--- config.mk ---
export PLATFORM = ihp-sg13g2
export DESIGN_NAME = ts_pid_demux_flat
export DESIGN_NICKNAME = d
export VERILOG_FILES = /design/src/rtl/ts_pid_demux_if.sv /design/src/rtl/ts_pid_demux.sv /design/src/flat_wrapper.sv
export SDC_FILE = /design/constraint.sdc
export NUM_CORES = 1
export LEC_CHECK = 0
export BUFFER_PORTS_ARGS = -buffer_cell sg13g2_buf_2
export CAP_MARGIN = 0
export CORE_ASPECT_RATIO = 1.4
export CORE_MARGIN = 20
export CORE_UTILIZATION = 40
export CTS_CLUSTER_SIZE = 5
export DETAILED_ROUTE_END_ITERATION = 8
export HOLD_SLACK_MARGIN = 0.1
export SLEW_MARGIN = 20
export SYNTH_ARGS = -nofsm -noshare
export SYNTH_HDL_FRONTEND = slang
export SYNTH_SLANG_ARGS = --single-unit
--- constraint.sdc ---
create_clock -name clk -period 6 [get_ports clk]
set_input_delay 1.2 -clock clk [delete_from_list [all_inputs] [get_ports clk]]
set_output_delay 1.2 -clock clk [all_outputs]
set_load 0.01 [all_outputs]
--- src/rtl/ts_pid_demux_if.sv ---
// ts_pid_demux_if
// Byte-stream bundle around the PID demultiplexer.
//   in_data / in_valid / in_ready : upstream transport-stream byte handshake
//   out_data                      : routed byte (shared by all channels)
//   out_valid                     : one-hot channel strobe, 0 when idle
//   out_sop / out_eop             : first / last byte of a routed packet
// The slave modport is the demultiplexer side; the master modport is the
// side that sources bytes and consumes the channel outputs.
interface ts_pid_demux_if #(
  parameter int DATA_WIDTH = 8
);
  logic [DATA_WIDTH-1:0] in_data;
  logic                  in_valid;
  logic                  in_ready;
  logic [DATA_WIDTH-1:0] out_data;
  logic [3:0]            out_valid;
  logic                  out_sop;
  logic                  out_eop;

  modport master (
    output in_data,
    output in_valid,
    input  in_ready,
    input  out_data,
    input  out_valid,
    input  out_sop,
    input  out_eop
  );

  modport slave (
    input  in_data,
    input  in_valid,
    output in_ready,
    output out_data,
    output out_valid,
    output out_sop,
    output out_eop
  );
endinterface

--- src/rtl/ts_pid_demux.sv ---
// ts_pid_demux
// Routes 188-byte MPEG-2 transport stream packets to one of four channels by
// PID. Sync is acquired on SYNC_BYTE, the 4-byte header is captured, and the
// 13-bit PID is matched against four programmable slots (lowest enabled
// matching slot wins). Routed packets replay the buffered header during a
// 4-cycle input stall, then stream the body with one cycle of latency.
// Packets with TEI set or no matching slot are consumed silently and counted.
//   clk, rst       : clock, asynchronous active-high reset
//   bus (slave)    : input byte handshake and registered channel outputs
//   pid_0_i..3_i   : PID per channel, sampled when header byte 3 is accepted
//   pid_en_i       : per-channel match enable
//   sync_err_o     : one-cycle pulse when an expected sync byte is missing
//   drop_cnt_o     : saturating count of dropped packets
module ts_pid_demux #(
  parameter int                    DATA_WIDTH = 8,
  parameter int                    PKT_LEN    = 188,
  parameter logic [DATA_WIDTH-1:0] SYNC_BYTE  = 8'h47
) (
  input  logic                clk,
  input  logic                rst,
  ts_pid_demux_if.slave       bus,
  input  logic [12:0]         pid_0_i,
  input  logic [12:0]         pid_1_i,
  input  logic [12:0]         pid_2_i,
  input  logic [12:0]         pid_3_i,
  input  logic [3:0]          pid_en_i,
  output logic                sync_err_o,
  output logic [15:0]         drop_cnt_o
);

  localparam int IDX_W = $clog2(PKT_LEN);
  localparam logic [IDX_W-1:0] LAST_IDX = IDX_W'(PKT_LEN - 1);

  typedef enum logic [1:0] {
    HUNT,
    HDR,
    EMIT,
    BODY
  } state_e;

  state_e                         state_q, state_d;
  logic [IDX_W-1:0]               idx_q, idx_d;
  logic [1:0]                     emit_q, emit_d;
  logic [3:0][DATA_WIDTH-1:0]     hdr_q, hdr_d;
  logic [3:0]                     sel_q, sel_d;
  logic                           drop_q, drop_d;
  logic [15:0]                    dropCnt_q, dropCnt_d;
  logic [DATA_WIDTH-1:0]          outData_q, outData_d;
  logic [3:0]                     outValid_q, outValid_d;
  logic                           outSop_q, outSop_d;
  logic                           outEop_q, outEop_d;
  logic                           syncErr_q, syncErr_d;

  logic                           inReady;
  logic                           accept;
  logic [12:0]                    pidSlot [4];
  logic [12:0]                    pktPid;
  logic                           pktTei;
  logic [3:0]                     matchSel;
  logic                           isSync;

  assign inReady = (state_q != EMIT);
  assign accept  = bus.in_valid && inReady;
  assign isSync  = (bus.in_data == SYNC_BYTE);

  assign pidSlot[0] = pid_0_i;
  assign pidSlot[1] = pid_1_i;
  assign pidSlot[2] = pid_2_i;
  assign pidSlot[3] = pid_3_i;

  // Header bytes 1 and 2 are already registered when byte 3 arrives.
  assign pktPid = {hdr_q[1][4:0], hdr_q[2]};
  assign pktTei = hdr_q[1][7];

  // Scanning from the top down lets the lowest matching slot overwrite.
  always_comb begin
    matchSel = '0;
    for (int i = 3; i >= 0; i--) begin
      if (pid_en_i[i] && (pidSlot[i] == pktPid)) begin
        matchSel    = '0;
        matchSel[i] = 1'b1;
      end
    end
  end

  always_ff @(posedge clk or posedge rst) begin
    if (rst) begin
      state_q    <= HUNT;
      idx_q      <= '0;
      emit_q     <= '0;
      hdr_q      <= '0;
      sel_q      <= '0;
      drop_q     <= 1'b0;
      dropCnt_q  <= '0;
      outData_q  <= '0;
      outValid_q <= '0;
      outSop_q   <= 1'b0;
      outEop_q   <= 1'b0;
      syncErr_q  <= 1'b0;
    end else begin
      state_q    <= state_d;
      idx_q      <= idx_d;
      emit_q     <= emit_d;
      hdr_q      <= hdr_d;
      sel_q      <= sel_d;
      drop_q     <= drop_d;
      dropCnt_q  <= dropCnt_d;
      outData_q  <= outData_d;
      outValid_q <= outValid_d;
      outSop_q   <= outSop_d;
      outEop_q   <= outEop_d;
      syncErr_q  <= syncErr_d;
    end
  end

  always_comb begin
    state_d   = state_q;
    idx_d     = idx_q;
    emit_d    = emit_q;
    hdr_d     = hdr_q;
    sel_d     = sel_q;
    drop_d    = drop_q;
    dropCnt_d = dropCnt_q;
    case (state_q)
      HUNT: begin
        if (accept && isSync) begin
          hdr_d[0] = bus.in_data;
          idx_d    = IDX_W'(1);
          state_d  = HDR;
        end
      end
      HDR: begin
        if (accept) begin
          if (idx_q == '0) begin
            if (isSync) begin
              hdr_d[0] = bus.in_data;
              idx_d    = IDX_W'(1);
            end else begin
              state_d = HUNT;
            end
          end else begin
            hdr_d[idx_q[1:0]] = bus.in_data;
            idx_d             = idx_q + IDX_W'(1);
            if (idx_q == IDX_W'(3)) begin
              if (pktTei || (matchSel == '0)) begin
                drop_d  = 1'b1;
                sel_d   = '0;
                state_d = BODY;
                if (dropCnt_q != 16'hFFFF) begin
                  dropCnt_d = dropCnt_q + 16'd1;
                end
              end else begin
                drop_d  = 1'b0;
                sel_d   = matchSel;
                emit_d  = '0;
                state_d = EMIT;
              end
            end
          end
        end
      end
      EMIT: begin
        emit_d = emit_q + 2'd1;
        if (emit_q == 2'd3) begin
          state_d = BODY;
        end
      end
      BODY: begin
        if (accept) begin
          if (idx_q == LAST_IDX) begin
            idx_d   = '0;
            state_d = HDR;
          end else begin
            idx_d = idx_q + IDX_W'(1);
          end
        end
      end
      default: state_d = HUNT;
    endcase
  end

  // Outputs are zero unless this edge carries a replayed header byte or an
  // accepted body byte; sel_q is already zero for dropped packets.
  always_comb begin
    outData_d  = '0;
    outValid_d = '0;
    outSop_d   = 1'b0;
    outEop_d   = 1'b0;
    syncErr_d  = 1'b0;
    case (state_q)
      HDR: begin
        if (accept && (idx_q == '0) && !isSync) begin
          syncErr_d = 1'b1;
        end
      end
      EMIT: begin
        outData_d  = hdr_q[emit_q];
        outValid_d = sel_q;
        outSop_d   = (emit_q == 2'd0);
      end
      BODY: begin
        if (accept) begin
          outData_d  = bus.in_data;
          outValid_d = sel_q;
          outEop_d   = !drop_q && (idx_q == LAST_IDX);
        end
      end
      default: ;
    endcase
  end

  assign bus.in_ready  = inReady;
  assign bus.out_data  = outData_q;
  assign bus.out_valid = outValid_q;
  assign bus.out_sop   = outSop_q;
  assign bus.out_eop   = outEop_q;
  assign sync_err_o    = syncErr_q;
  assign drop_cnt_o    = dropCnt_q;

endmodule

--- src/flat_wrapper.sv ---
// flat-port wrapper written by rule: the top's interface ports become plain ports
module ts_pid_demux_flat 
#(
  parameter int                    DATA_WIDTH = 8,
  parameter int                    PKT_LEN    = 188,
  parameter logic [DATA_WIDTH-1:0] SYNC_BYTE  = 8'h47
)
  (clk, rst, pid_0_i, pid_1_i, pid_2_i, pid_3_i, pid_en_i, sync_err_o, drop_cnt_o, bus_in_data, bus_in_valid, bus_in_ready, bus_out_data, bus_out_valid, bus_out_sop, bus_out_eop);
  ts_pid_demux_if #(.DATA_WIDTH(DATA_WIDTH)) bus_i ();
  input  logic clk;
  input  logic rst;
  input  logic [12:0] pid_0_i;
  input  logic [12:0] pid_1_i;
  input  logic [12:0] pid_2_i;
  input  logic [12:0] pid_3_i;
  input  logic [3:0] pid_en_i;
  output logic sync_err_o;
  output logic [15:0] drop_cnt_o;
  input wire logic [$bits(bus_i.in_data)-1:0] bus_in_data;
  input wire logic [$bits(bus_i.in_valid)-1:0] bus_in_valid;
  output wire logic [$bits(bus_i.in_ready)-1:0] bus_in_ready;
  output wire logic [$bits(bus_i.out_data)-1:0] bus_out_data;
  output wire logic [$bits(bus_i.out_valid)-1:0] bus_out_valid;
  output wire logic [$bits(bus_i.out_sop)-1:0] bus_out_sop;
  output wire logic [$bits(bus_i.out_eop)-1:0] bus_out_eop;
  assign bus_i.in_data = bus_in_data;
  assign bus_i.in_valid = bus_in_valid;
  assign bus_in_ready = bus_i.in_ready;
  assign bus_out_data = bus_i.out_data;
  assign bus_out_valid = bus_i.out_valid;
  assign bus_out_sop = bus_i.out_sop;
  assign bus_out_eop = bus_i.out_eop;
  ts_pid_demux #(.DATA_WIDTH(DATA_WIDTH), .PKT_LEN(PKT_LEN), .SYNC_BYTE(SYNC_BYTE)) u_core (.clk(clk), .rst(rst), .bus(bus_i), .pid_0_i(pid_0_i), .pid_1_i(pid_1_i), .pid_2_i(pid_2_i), .pid_3_i(pid_3_i), .pid_en_i(pid_en_i), .sync_err_o(sync_err_o), .drop_cnt_o(drop_cnt_o));
endmodule
==> impl_metrics.tcl, run 1 <==
set metrics [dict create \
    track_usage_pct 6.81 \
    h-tree-depth 4 \
    area_growth_pct 15.2 \
    fin_skew_ns 0.00571 \
    core.rowCount 44 \
    hold_viol_final 0 \
    highest_layer "Metal4" \
    vdd_drop_max_mv 2.20 \
    maxSlewViolCount 0 \
    fin_tns_setup_ns 0 \
    clockPowerShare_pct 40.3 \
    slew_headroom_pct 66.7 \
    routabilityCongestion 0.578 \
    violations "fanout limit" \
    hold_class "flop to flop" \
    setup_viol 0 \
    power_frac_comb_pct 6.3 \
    cp_max_fo 8 \
    ys_seq_area_share_pct 46.8 \
    numCtsBuffers 17 \
    drv_fanout 1 \
    fmax_mhz 396 \
    taps 0 \
    clkLatencyLatePin_ns 0.29 \
    cts_tree "done" \
    dp.cells 525 \
    ys_ff_latch 80 \
    synth_area_leaders "dfrbpq_1 (47%), xnor2_1 (10%), mux2_1 (7.1%)" \
    dieHeight_um 211 \
    cts-resized-gates 0 \
    synth_area_um2 8380 \
    grt_max_degree 17 \
    pre_cts_slack_ns 3.17 \
    syn_nets 502 \
    rrSetupSlack_ns 4.01 \
    crit_path_end_kind "flop" \
    cts_max_path_buffers 2 \
    netlist.area_leader.share_pct 46.8 \
    stdcell_count 542 \
    intPower_uw 1170 \
    wl_metal2_mm 9.26 \
    wire_per_inst_um 31.4 \
    io_buffers 98 \
    dp_hpwl_mm 13.7 \
    first_iter_violations 198 \
    clkTransAtPathRegs_ns 0.03 \
    io_pins 99 \
    initial_core_util_pct 41.3 \
    netlist_instances 435 \
    layout_min_cycle_time_ns 2.53 \
    drive_above_1_share_pct 25.3 \
    vias 3429 \
    grt_pass1_vias 3501 \
    dieArea_um2 34300 \
    cts_setup_buffers 0 \
    ant_nets 0 \
    syn_area_per_cell_um2 19.3 \
    grt_setup_unrepaired "no" \
    metal3_length_mm 7.30 \
    path_class "primary input to flop" \
    yosys_warnings 1 \
    tightest_slew_ns 0.835 \
    wl_mm 17.0 \
    cts_sinks 80 \
    overflow 0 \
    vias_per_cell 6.33 \
    worst_slack_ns 3.47 \
    ctsHoldBuffers 0 \
    power.leakage_uw 0.728 \
    drc 0 \
    timing.hold.ws_ns 0.270 \
    synth_flop_cell "dfrbpq_1" \
    cap_violations 0 \
    antenna_found_initial 0 \
    crit_arrival_ns 2.69 \
    status "finished, violations left" \
    diodes 0 \
    first_pass_iters 4 \
    core_um2 20300 \
    start_kind "primary input" \
    synth_top_cell_by_area "dfrbpq_1" \
    nets 611 \
    p_sw_uw 223 \
    required_ns 6.17 \
    finalCoreUtilization_pct 47.6 \
    grt_first_pass_wirelength_mm 25.6 \
    period_share_pct 42.1 \
    wl_metal4_um 465 \
    die_w_um 162 \
    power.density_nw_per_um2 145 \
    seq_power_share_pct 53.4 \
    synth_cell_types 38 \
    p_sw_share_pct 15.9 \
    cts_root_buf "buf_8" \
]
[layer usage]
metal | global-route usage, % | vias up
Metal3 | 10.1 | 56
Metal1 | - | 1772
Metal2 | 17.8 | 1601
Metal5 | 0 | -
Metal4 | 0.238 | 0
[power groups by stage]
stage / Sequential, uW / Clock [uW] / Combinational (uW)
3_3_place_gp: 752 / 0 / 86.5
5_1_grt: 746 / 589 / 97.5
4_1_cts: 746 / 570 / 88.6
2_1_floorplan: 751 / 0 / 56.6
3_5_place_dp: 752 / 0 / 88.0
6_report: 746 / 563 / 88.7
[state kept, by name, summed over array words and instances (netlist names)]
register,flops
u_core.bus.out_sop,1
u_core.emit_q,2
u_core.drop_cnt_o,16
u_core.sync_err_o,1
u_core.hdr_q,32
u_core.state_q,2
u_core.bus.out_valid,4
u_core.sel_q,4
u_core.bus.out_eop,1
u_core.bus.out_data,8
u_core.drop_q,1
u_core.idx_q,8
[cell usage in the layout (no fill, tap or decap), drive strengths merged, types with 12 or more instances in the layout]
cell,n
o21ai,12
xnor2,60
mux2,34
nor2b,15
nand3,14
nand4,21
nor2,27
inv,21
dfrbpq,80
nand2,30
buf,140
a21oi,17
[synth_stat cells, types with 3 or more instances]
library cell  instances
buf_1                13
nor3_1                9
nand3b_1              3
nand3_1              14
nor2b_1              15
inv_1                21
nand4_1              21
nor2_2                9
xnor2_1              60
nand2_1              29
buf_8                15
nor4_2                5
xor2_1               11
dfrbpq_1             80
buf_4                 3
a21oi_1              15
a21o_1                3
nor4_1                4
mux4_1                8
and2_1               10
o21ai_1              12
nor2_1               18
mux2_1               33
a22oi_1               3
[per-stage QoR]
| stage | area [um^2] | power [uW] |
|---|---|---|
| global route | 9650 | 1430 |
| finish | 9650 | 1400 |
| detailed placement | 8900 | 840 |
| floorplan | 8380 | 807 |
| global placement | 8900 | 838 |
| CTS | 9650 | 1400 |
[logic make-up after synthesis]
group / count (synthesis) / share of synthesized area [%]
compound gates: 37 / 4.46
xor+xnor: 71 / 12.3
buf+inv: 54 / 7.89
flops: 80 / 46.8
mux: 42 / 11.0
simple gates: 151 / 17.5
[worst max-delay path, stage by stage]
cell and delay, ns:
buf_2 0.06, xnor2_1 0.09, nand4_1 0.17, nor4_2 0.28, nor4_2 0.10, o21ai_1 0.31
buf_1 0.30, nor3_1 0.09, xor2_1 0.10
[final timing paths]
check,startpoint,to,cells after the start
max,pid_2_i[12],u_core.drop_cnt_o[3],9
min,u_core.drop_q,u_core.bus.out_eop,1
max reg2reg,u_core.hdr_q[21],u_core.drop_cnt_o[3],8
min reg2reg,u_core.drop_q,u_core.bus.out_eop,1
max in group asynchronous,rst,u_core.hdr_q[27],5
min in group asynchronous,rst,u_core.idx_q[2],2
[area by class of cell]
cell class,count,area [um^2]
clock buffers,17,749
fillers,1143,10600
inverters,21,114
multi-input cells,301,3800
flip-flops and latches,80,3920
repair buffers,123,1070
No activity file was read; power rests on OpenSTA's default activity.
==> run 2: changes to the inputs <==
- clock period: 6 -> 2.1 ns (I/O delays scaled with it)
==> run 2 against run 1 <==
The run still ends with fanout limit unresolved. Count of clock-buffer cells in the layout is the same. Global-route usage about the same. Clock power increased to 2.9 times the previous value. First-iteration DRC count down 27%. Sequential share of layout area fell by 0.32 points. Clock skew up 0.0055 ns. Sequential power increased to 2.9 times the previous value. Combinational power grew to 2.9 times the previous value. Core utilization increased by 0.38 points. Design area is 0.79% higher. Critical path depth down 1. Worst setup slack got worse by 3.2 ns. Largest power group unchanged.
==> impl_metrics.tcl, run 2 (same netlist as run 1, synthesis figures left out) <==
set metrics [dict create \
    wl_metal4_um 574 \
    vdd_drop_max_mv 6.67 \
    power_frac_comb_pct 6.4 \
    overflow 0 \
    violations "fanout limit" \
    grt_pass1_vias 3547 \
    r2r_end "u_core.drop_cnt_o[3]" \
    layout_common_cells "buf_2 (99), dfrbpq_1 (80), xnor2_1 (60), mux2_1 (33), buf_1 (31)" \
    cts-resized-gates 0 \
    cp_max_fo 8 \
    grt_first_pass_wirelength_mm 25.5 \
    pre_cts_slack_ns 0.224 \
    fmax_mhz 552 \
    hold_viol_final 0 \
    cap_violations 0 \
    rrSetupSlack_ns 0.29 \
    vias_per_cell 6.22 \
    wl_mm 16.9 \
    diodes 0 \
    ant_nets 0 \
    crit_path_start "u_core.hdr_q[22]" \
    wl_metal2_mm 9.07 \
    tightest_slew_ns 0.504 \
    grt_max_degree 17 \
    core.rowCount 44 \
    cts_tree "done" \
    initial_core_util_pct 41.3 \
    clkLatencyLatePin_ns 0.30 \
    placed_cell_area_um2 8980 \
    p_sw_share_pct 16.1 \
    largest_register_ff_count 32 \
    area_growth_pct 16.1 \
    seq_power_share_pct 53.3 \
    vias 3423 \
    path_class "flop to flop" \
    dieArea_um2 34300 \
    period_share_pct 86.3 \
    first_iter_violations 144 \
    fin_area_um2 9730 \
    endpoint "u_core.drop_cnt_o[3]" \
    timing.rr.start "u_core.hdr_q[22]" \
    power.leakage_uw 0.723 \
    fin_tns_setup_ns 0 \
    power.density_nw_per_um2 411 \
    drive_above_1_share_pct 25.3 \
    worst_slack_ns 0.288 \
    die_w_um 162 \
    clockPowerShare_pct 40.3 \
    cts_setup_buffers 0 \
    numCtsBuffers 17 \
    crit_path_end_kind "flop" \
    io_buffers 98 \
    cts_root_buf "buf_8" \
    drc 0 \
    h-tree-depth 4 \
    dieHeight_um 211 \
    ctsHoldBuffers 0 \
    routabilityCongestion 0.575 \
    nets 619 \
    wire_per_inst_um 30.7 \
    r2r.worst_path.cells 8 \
    dp_hpwl_mm 13.3 \
    io_pins 99 \
    top_register "u_core.hdr_q" \
    required_ns 2.26 \
    final_common_cell "buf_2" \
    timing.hold.ws_ns 0.263 \
    setup_viol 0 \
    first_pass_iters 4 \
    layout_min_cycle_time_ns 1.81 \
    antenna_found_initial 0 \
    hold_class "flop to flop" \
    taps 0 \
    total_power_uw 4000 \
    p_sw_uw 643 \
    cts_max_path_buffers 2 \
    drv_fanout 1 \
    slew_headroom_pct 79.9 \
    core_um2 20300 \
    track_usage_pct 6.77 \
    status "finished, violations left" \
    maxSlewViolCount 0 \
    start_kind "flop" \
    crit_arrival_ns 1.97 \
    metal3_length_mm 7.23 \
    fin_skew_ns 0.0112 \
    clkTransAtPathRegs_ns 0.03 \
    cts_sinks 80 \
    grt_setup_unrepaired "no" \
    intPower_uw 3360 \
]
==> run 2: power by group through the flow <==
stage | combinational [uW] | clock (uW) | sequential [uW]
2_1_floorplan | 162 | 0 | 2140
3_3_place_gp | 249 | 0 | 2150
3_5_place_dp | 254 | 0 | 2150
4_1_cts | 257 | 1640 | 2130
5_1_grt | 282 | 1700 | 2140
6_report | 256 | 1610 | 2130
==> run 2: layout make-up <==
| cell class | instances | area (um^2) |
|---|---|---|
| inverter | 21 | 114 |
| multi-input combinational | 301 | 3800 |
| timing repair buffer | 131 | 1150 |
| clock buffer | 17 | 749 |
| sequential | 80 | 3920 |
| fill | 1152 | 10600 |
==> run 2: through the flow <==
stage | cells | util, %
floorplan | 435 | -
global placement | 533 | 44.3
detailed placement | 533 | 44.3
CTS | 550 | 48.0
global route | 550 | 48.0
finish | 550 | 48.0
==> run 2: how the worst min path moves through the flow <==
stage               depth (start not counted)  slack [ns]                  to           from
detailed placement                          1        0.26  u_core.bus.out_eop  u_core.drop_q
finish                                      1        0.26  u_core.bus.out_eop  u_core.drop_q
floorplan                                   1        0.24  u_core.bus.out_eop  u_core.drop_q
global placement                            1        0.26  u_core.bus.out_eop  u_core.drop_q
global route                                1        0.28  u_core.bus.out_eop  u_core.drop_q
CTS                                         1        0.27  u_core.bus.out_eop  u_core.drop_q
==> run 2: layer usage <==
layer / vias to the layer above / GRT usage (%) / share of wire, %
Metal1: 1786 / - / -
Metal2: 1558 / 17.6 / 54
Metal3: 77 / 10.3 / 43
Metal4: 2 / 0 / 3.4
Metal5: - / 0 / 0.0059
==> run 2: worst max-delay path, stage by stage, from the launching register on <==
cell and delay, ns:
dfrbpq_1 0.34, xnor2_1 0.16, nand4_1 0.15, nor4_2 0.28, nor4_2 0.13, o21ai_1 0.29
buf_8 0.17, nor3_1 0.05, xor2_1 0.10
==> run 3: changes to the inputs <==
- GPL_TIMING_DRIVEN: default -> 0
- HOLD_SLACK_MARGIN: 0.1 -> 0.15
==> run 3 against run 2 <==
The flow still finishes with violations (fanout limit). Maximum frequency shrank 7.7%. Sequential share of layout area shrank 2.1 points. Flip-flop and latch count is the same. Design area grew 5.4%. Non-clock buffer count grew 31. Critical path depth grew 7. First-iteration DRC count grew 7.6%. Global-route usage grew 0.31 points. Core utilization grew 2.6 points. Worst setup slack lost 0.15 ns. Combinational power grew 5%.
==> impl_metrics.tcl, run 3 (same netlist as run 1, synthesis figures left out) <==
set metrics [dict create \
    status "finished, violations left" \
    violations "fanout limit" \
    io_buffers 98 \
    stdcell_count 581 \
    initial_core_util_pct 41.3 \
    required_ns 2.27 \
    layout_common_cells "buf_2 (100), dfrbpq_1 (80), xnor2_1 (60), buf_1 (42), mux2_1 (33)" \
    io_pins 99 \
    ctsHoldBuffers 0 \
    core.rowCount 44 \
    cts_sinks 80 \
    top_register "u_core.hdr_q" \
    wl_mm 17.7 \
    cts_tree "done" \
    setup_viol 0 \
    die_w_um 162 \
    core_um2 20300 \
    diodes 0 \
    numCtsBuffers 17 \
    path_class "flop to flop" \
    cap_violations 0 \
    vias 3585 \
    routabilityCongestion 0.579 \
    hold_viol_final 0 \
    hold_class "flop to flop" \
    vias_per_cell 6.17 \
    dp.cells 560 \
    worst_slack_ns 0.138 \
    dieHeight_um 211 \
    clkLatencyLatePin_ns 0.29 \
    overflow 0 \
    start_kind "flop" \
    crit_path_end_kind "flop" \
    period_share_pct 93.4 \
    first_pass_iters 4 \
    fmax_mhz 510 \
    pre_cts_slack_ns -0.255 \
    grt_pass1_vias 3757 \
    area_growth_pct 22.4 \
    power.density_nw_per_um2 392 \
    dieArea_um2 34300 \
    largest_register_ff_count 32 \
    crit_arrival_ns 2.13 \
    cts_max_path_buffers 2 \
    power.leakage_uw 0.704 \
    drive_above_1_share_pct 27.4 \
    vdd_drop_max_mv 7.42 \
    fin_tns_setup_ns 0 \
    grt_max_degree 17 \
    total_power_uw 4010 \
    grt_first_pass_wirelength_mm 26.6 \
    dp_hpwl_mm 14.0 \
    drc 0 \
    tightest_slew_ns 0.590 \
    cp_max_fo 8 \
    first_iter_violations 155 \
    cts_root_buf "buf_8" \
    nets 650 \
    antenna_found_initial 0 \
    wire_per_inst_um 30.5 \
    finalCoreUtilization_pct 50.5 \
    taps 0 \
    maxSlewViolCount 0 \
    h-tree-depth 4 \
    final_common_cell "buf_2" \
    ant_nets 0 \
    layout_min_cycle_time_ns 1.96 \
    slew_headroom_pct 76.5 \
    clkTransAtPathRegs_ns 0.03 \
    drv_fanout 1 \
    track_usage_pct 7.08 \
    fin_skew_ns 0.00578 \
]
==> run 3: cell count changes in the layout (fill, tap and decap cells not counted) <==
cell / previous run / this run
buf_8: 2 / 16
buf_16: 16 / 17
buf_4: 0 / 4
buf_1: 31 / 42
buf_2: 99 / 100
==> run 3: power breakdown <==
part	switching [uW]	internal [uW]	total, uW
Combinational	148	122	270
Clock	480	1140	1620
Sequential	22.4	2100	2130
Total	650	3360	4010
==> run 3: final cells by class <==
cell class | instances | area [um^2]
multi-input combinational | 301 | 3800
timing repair buffer | 129 | 1120
clock buffer | 17 | 749
inverter | 21 | 114
fill | 1124 | 10000
sequential | 80 | 3920
buffer | 33 | 546
==> run 3: repair_timing <==
item,4_1_cts,5_1_grt
setup endpoints to repair,8,8
pin swaps,0,0
setup buffers,1,3
gates resized for setup,1,2
endpoints found under the hold margin,0,0
==> run 3: metal layers <==
layer	part of all wire, %	global-route usage (%)	vias to the layer above	wire length, um
Metal1	-	-	1850	-
Metal2	55	18.5	1676	9740
Metal3	43	10.6	59	7570
Metal4	2.1	0.185	0	376
Metal5	0	0	-	0
==> run 3: critical path, cell delays in order, from the launching register on <==
cell,delay [ns]
dfrbpq_1,0.18
buf_8,0.08
buf_1,0.13
nand3b_1,0.17
nor2_2,0.09
buf_8,0.09
buf_4,0.13
nand2b_2,0.05
buf_4,0.08
buf_1,0.14
nor2_2,0.08
o21ai_1,0.15
buf_8,0.13
buf_2,0.14
nor3_2,0.10
xor2_1,0.11
==> run 3: per-stage QoR <==
| stage | instance area (um^2) | hold slack, ns |
|---|---|---|
| after floorplan | 8380 | 0.236 |
| after global placement | 9260 | 0.257 |
| after detailed placement | 9460 | 0.256 |
| after CTS | 10200 | 0.266 |
| after global routing | 10200 | 0.278 |
| final | 10200 | 0.263 |
==> run 3: final timing paths <==
check | from | end | slack [ns] | depth (start not counted)
worst max-delay path | u_core.state_q[1] | u_core.drop_cnt_o[5] | 0.14 | 15
worst min-delay path | u_core.drop_q | u_core.bus.out_eop | 0.26 | 1
worst max register to register | u_core.state_q[1] | u_core.drop_cnt_o[5] | 0.14 | 15
worst min register to register | u_core.drop_q | u_core.bus.out_eop | 0.26 | 1
max in group asynchronous | rst | u_core.hdr_q[10] | 1.05 | 5
min in group asynchronous | rst | u_core.hdr_q[23] | 0.67 | 4
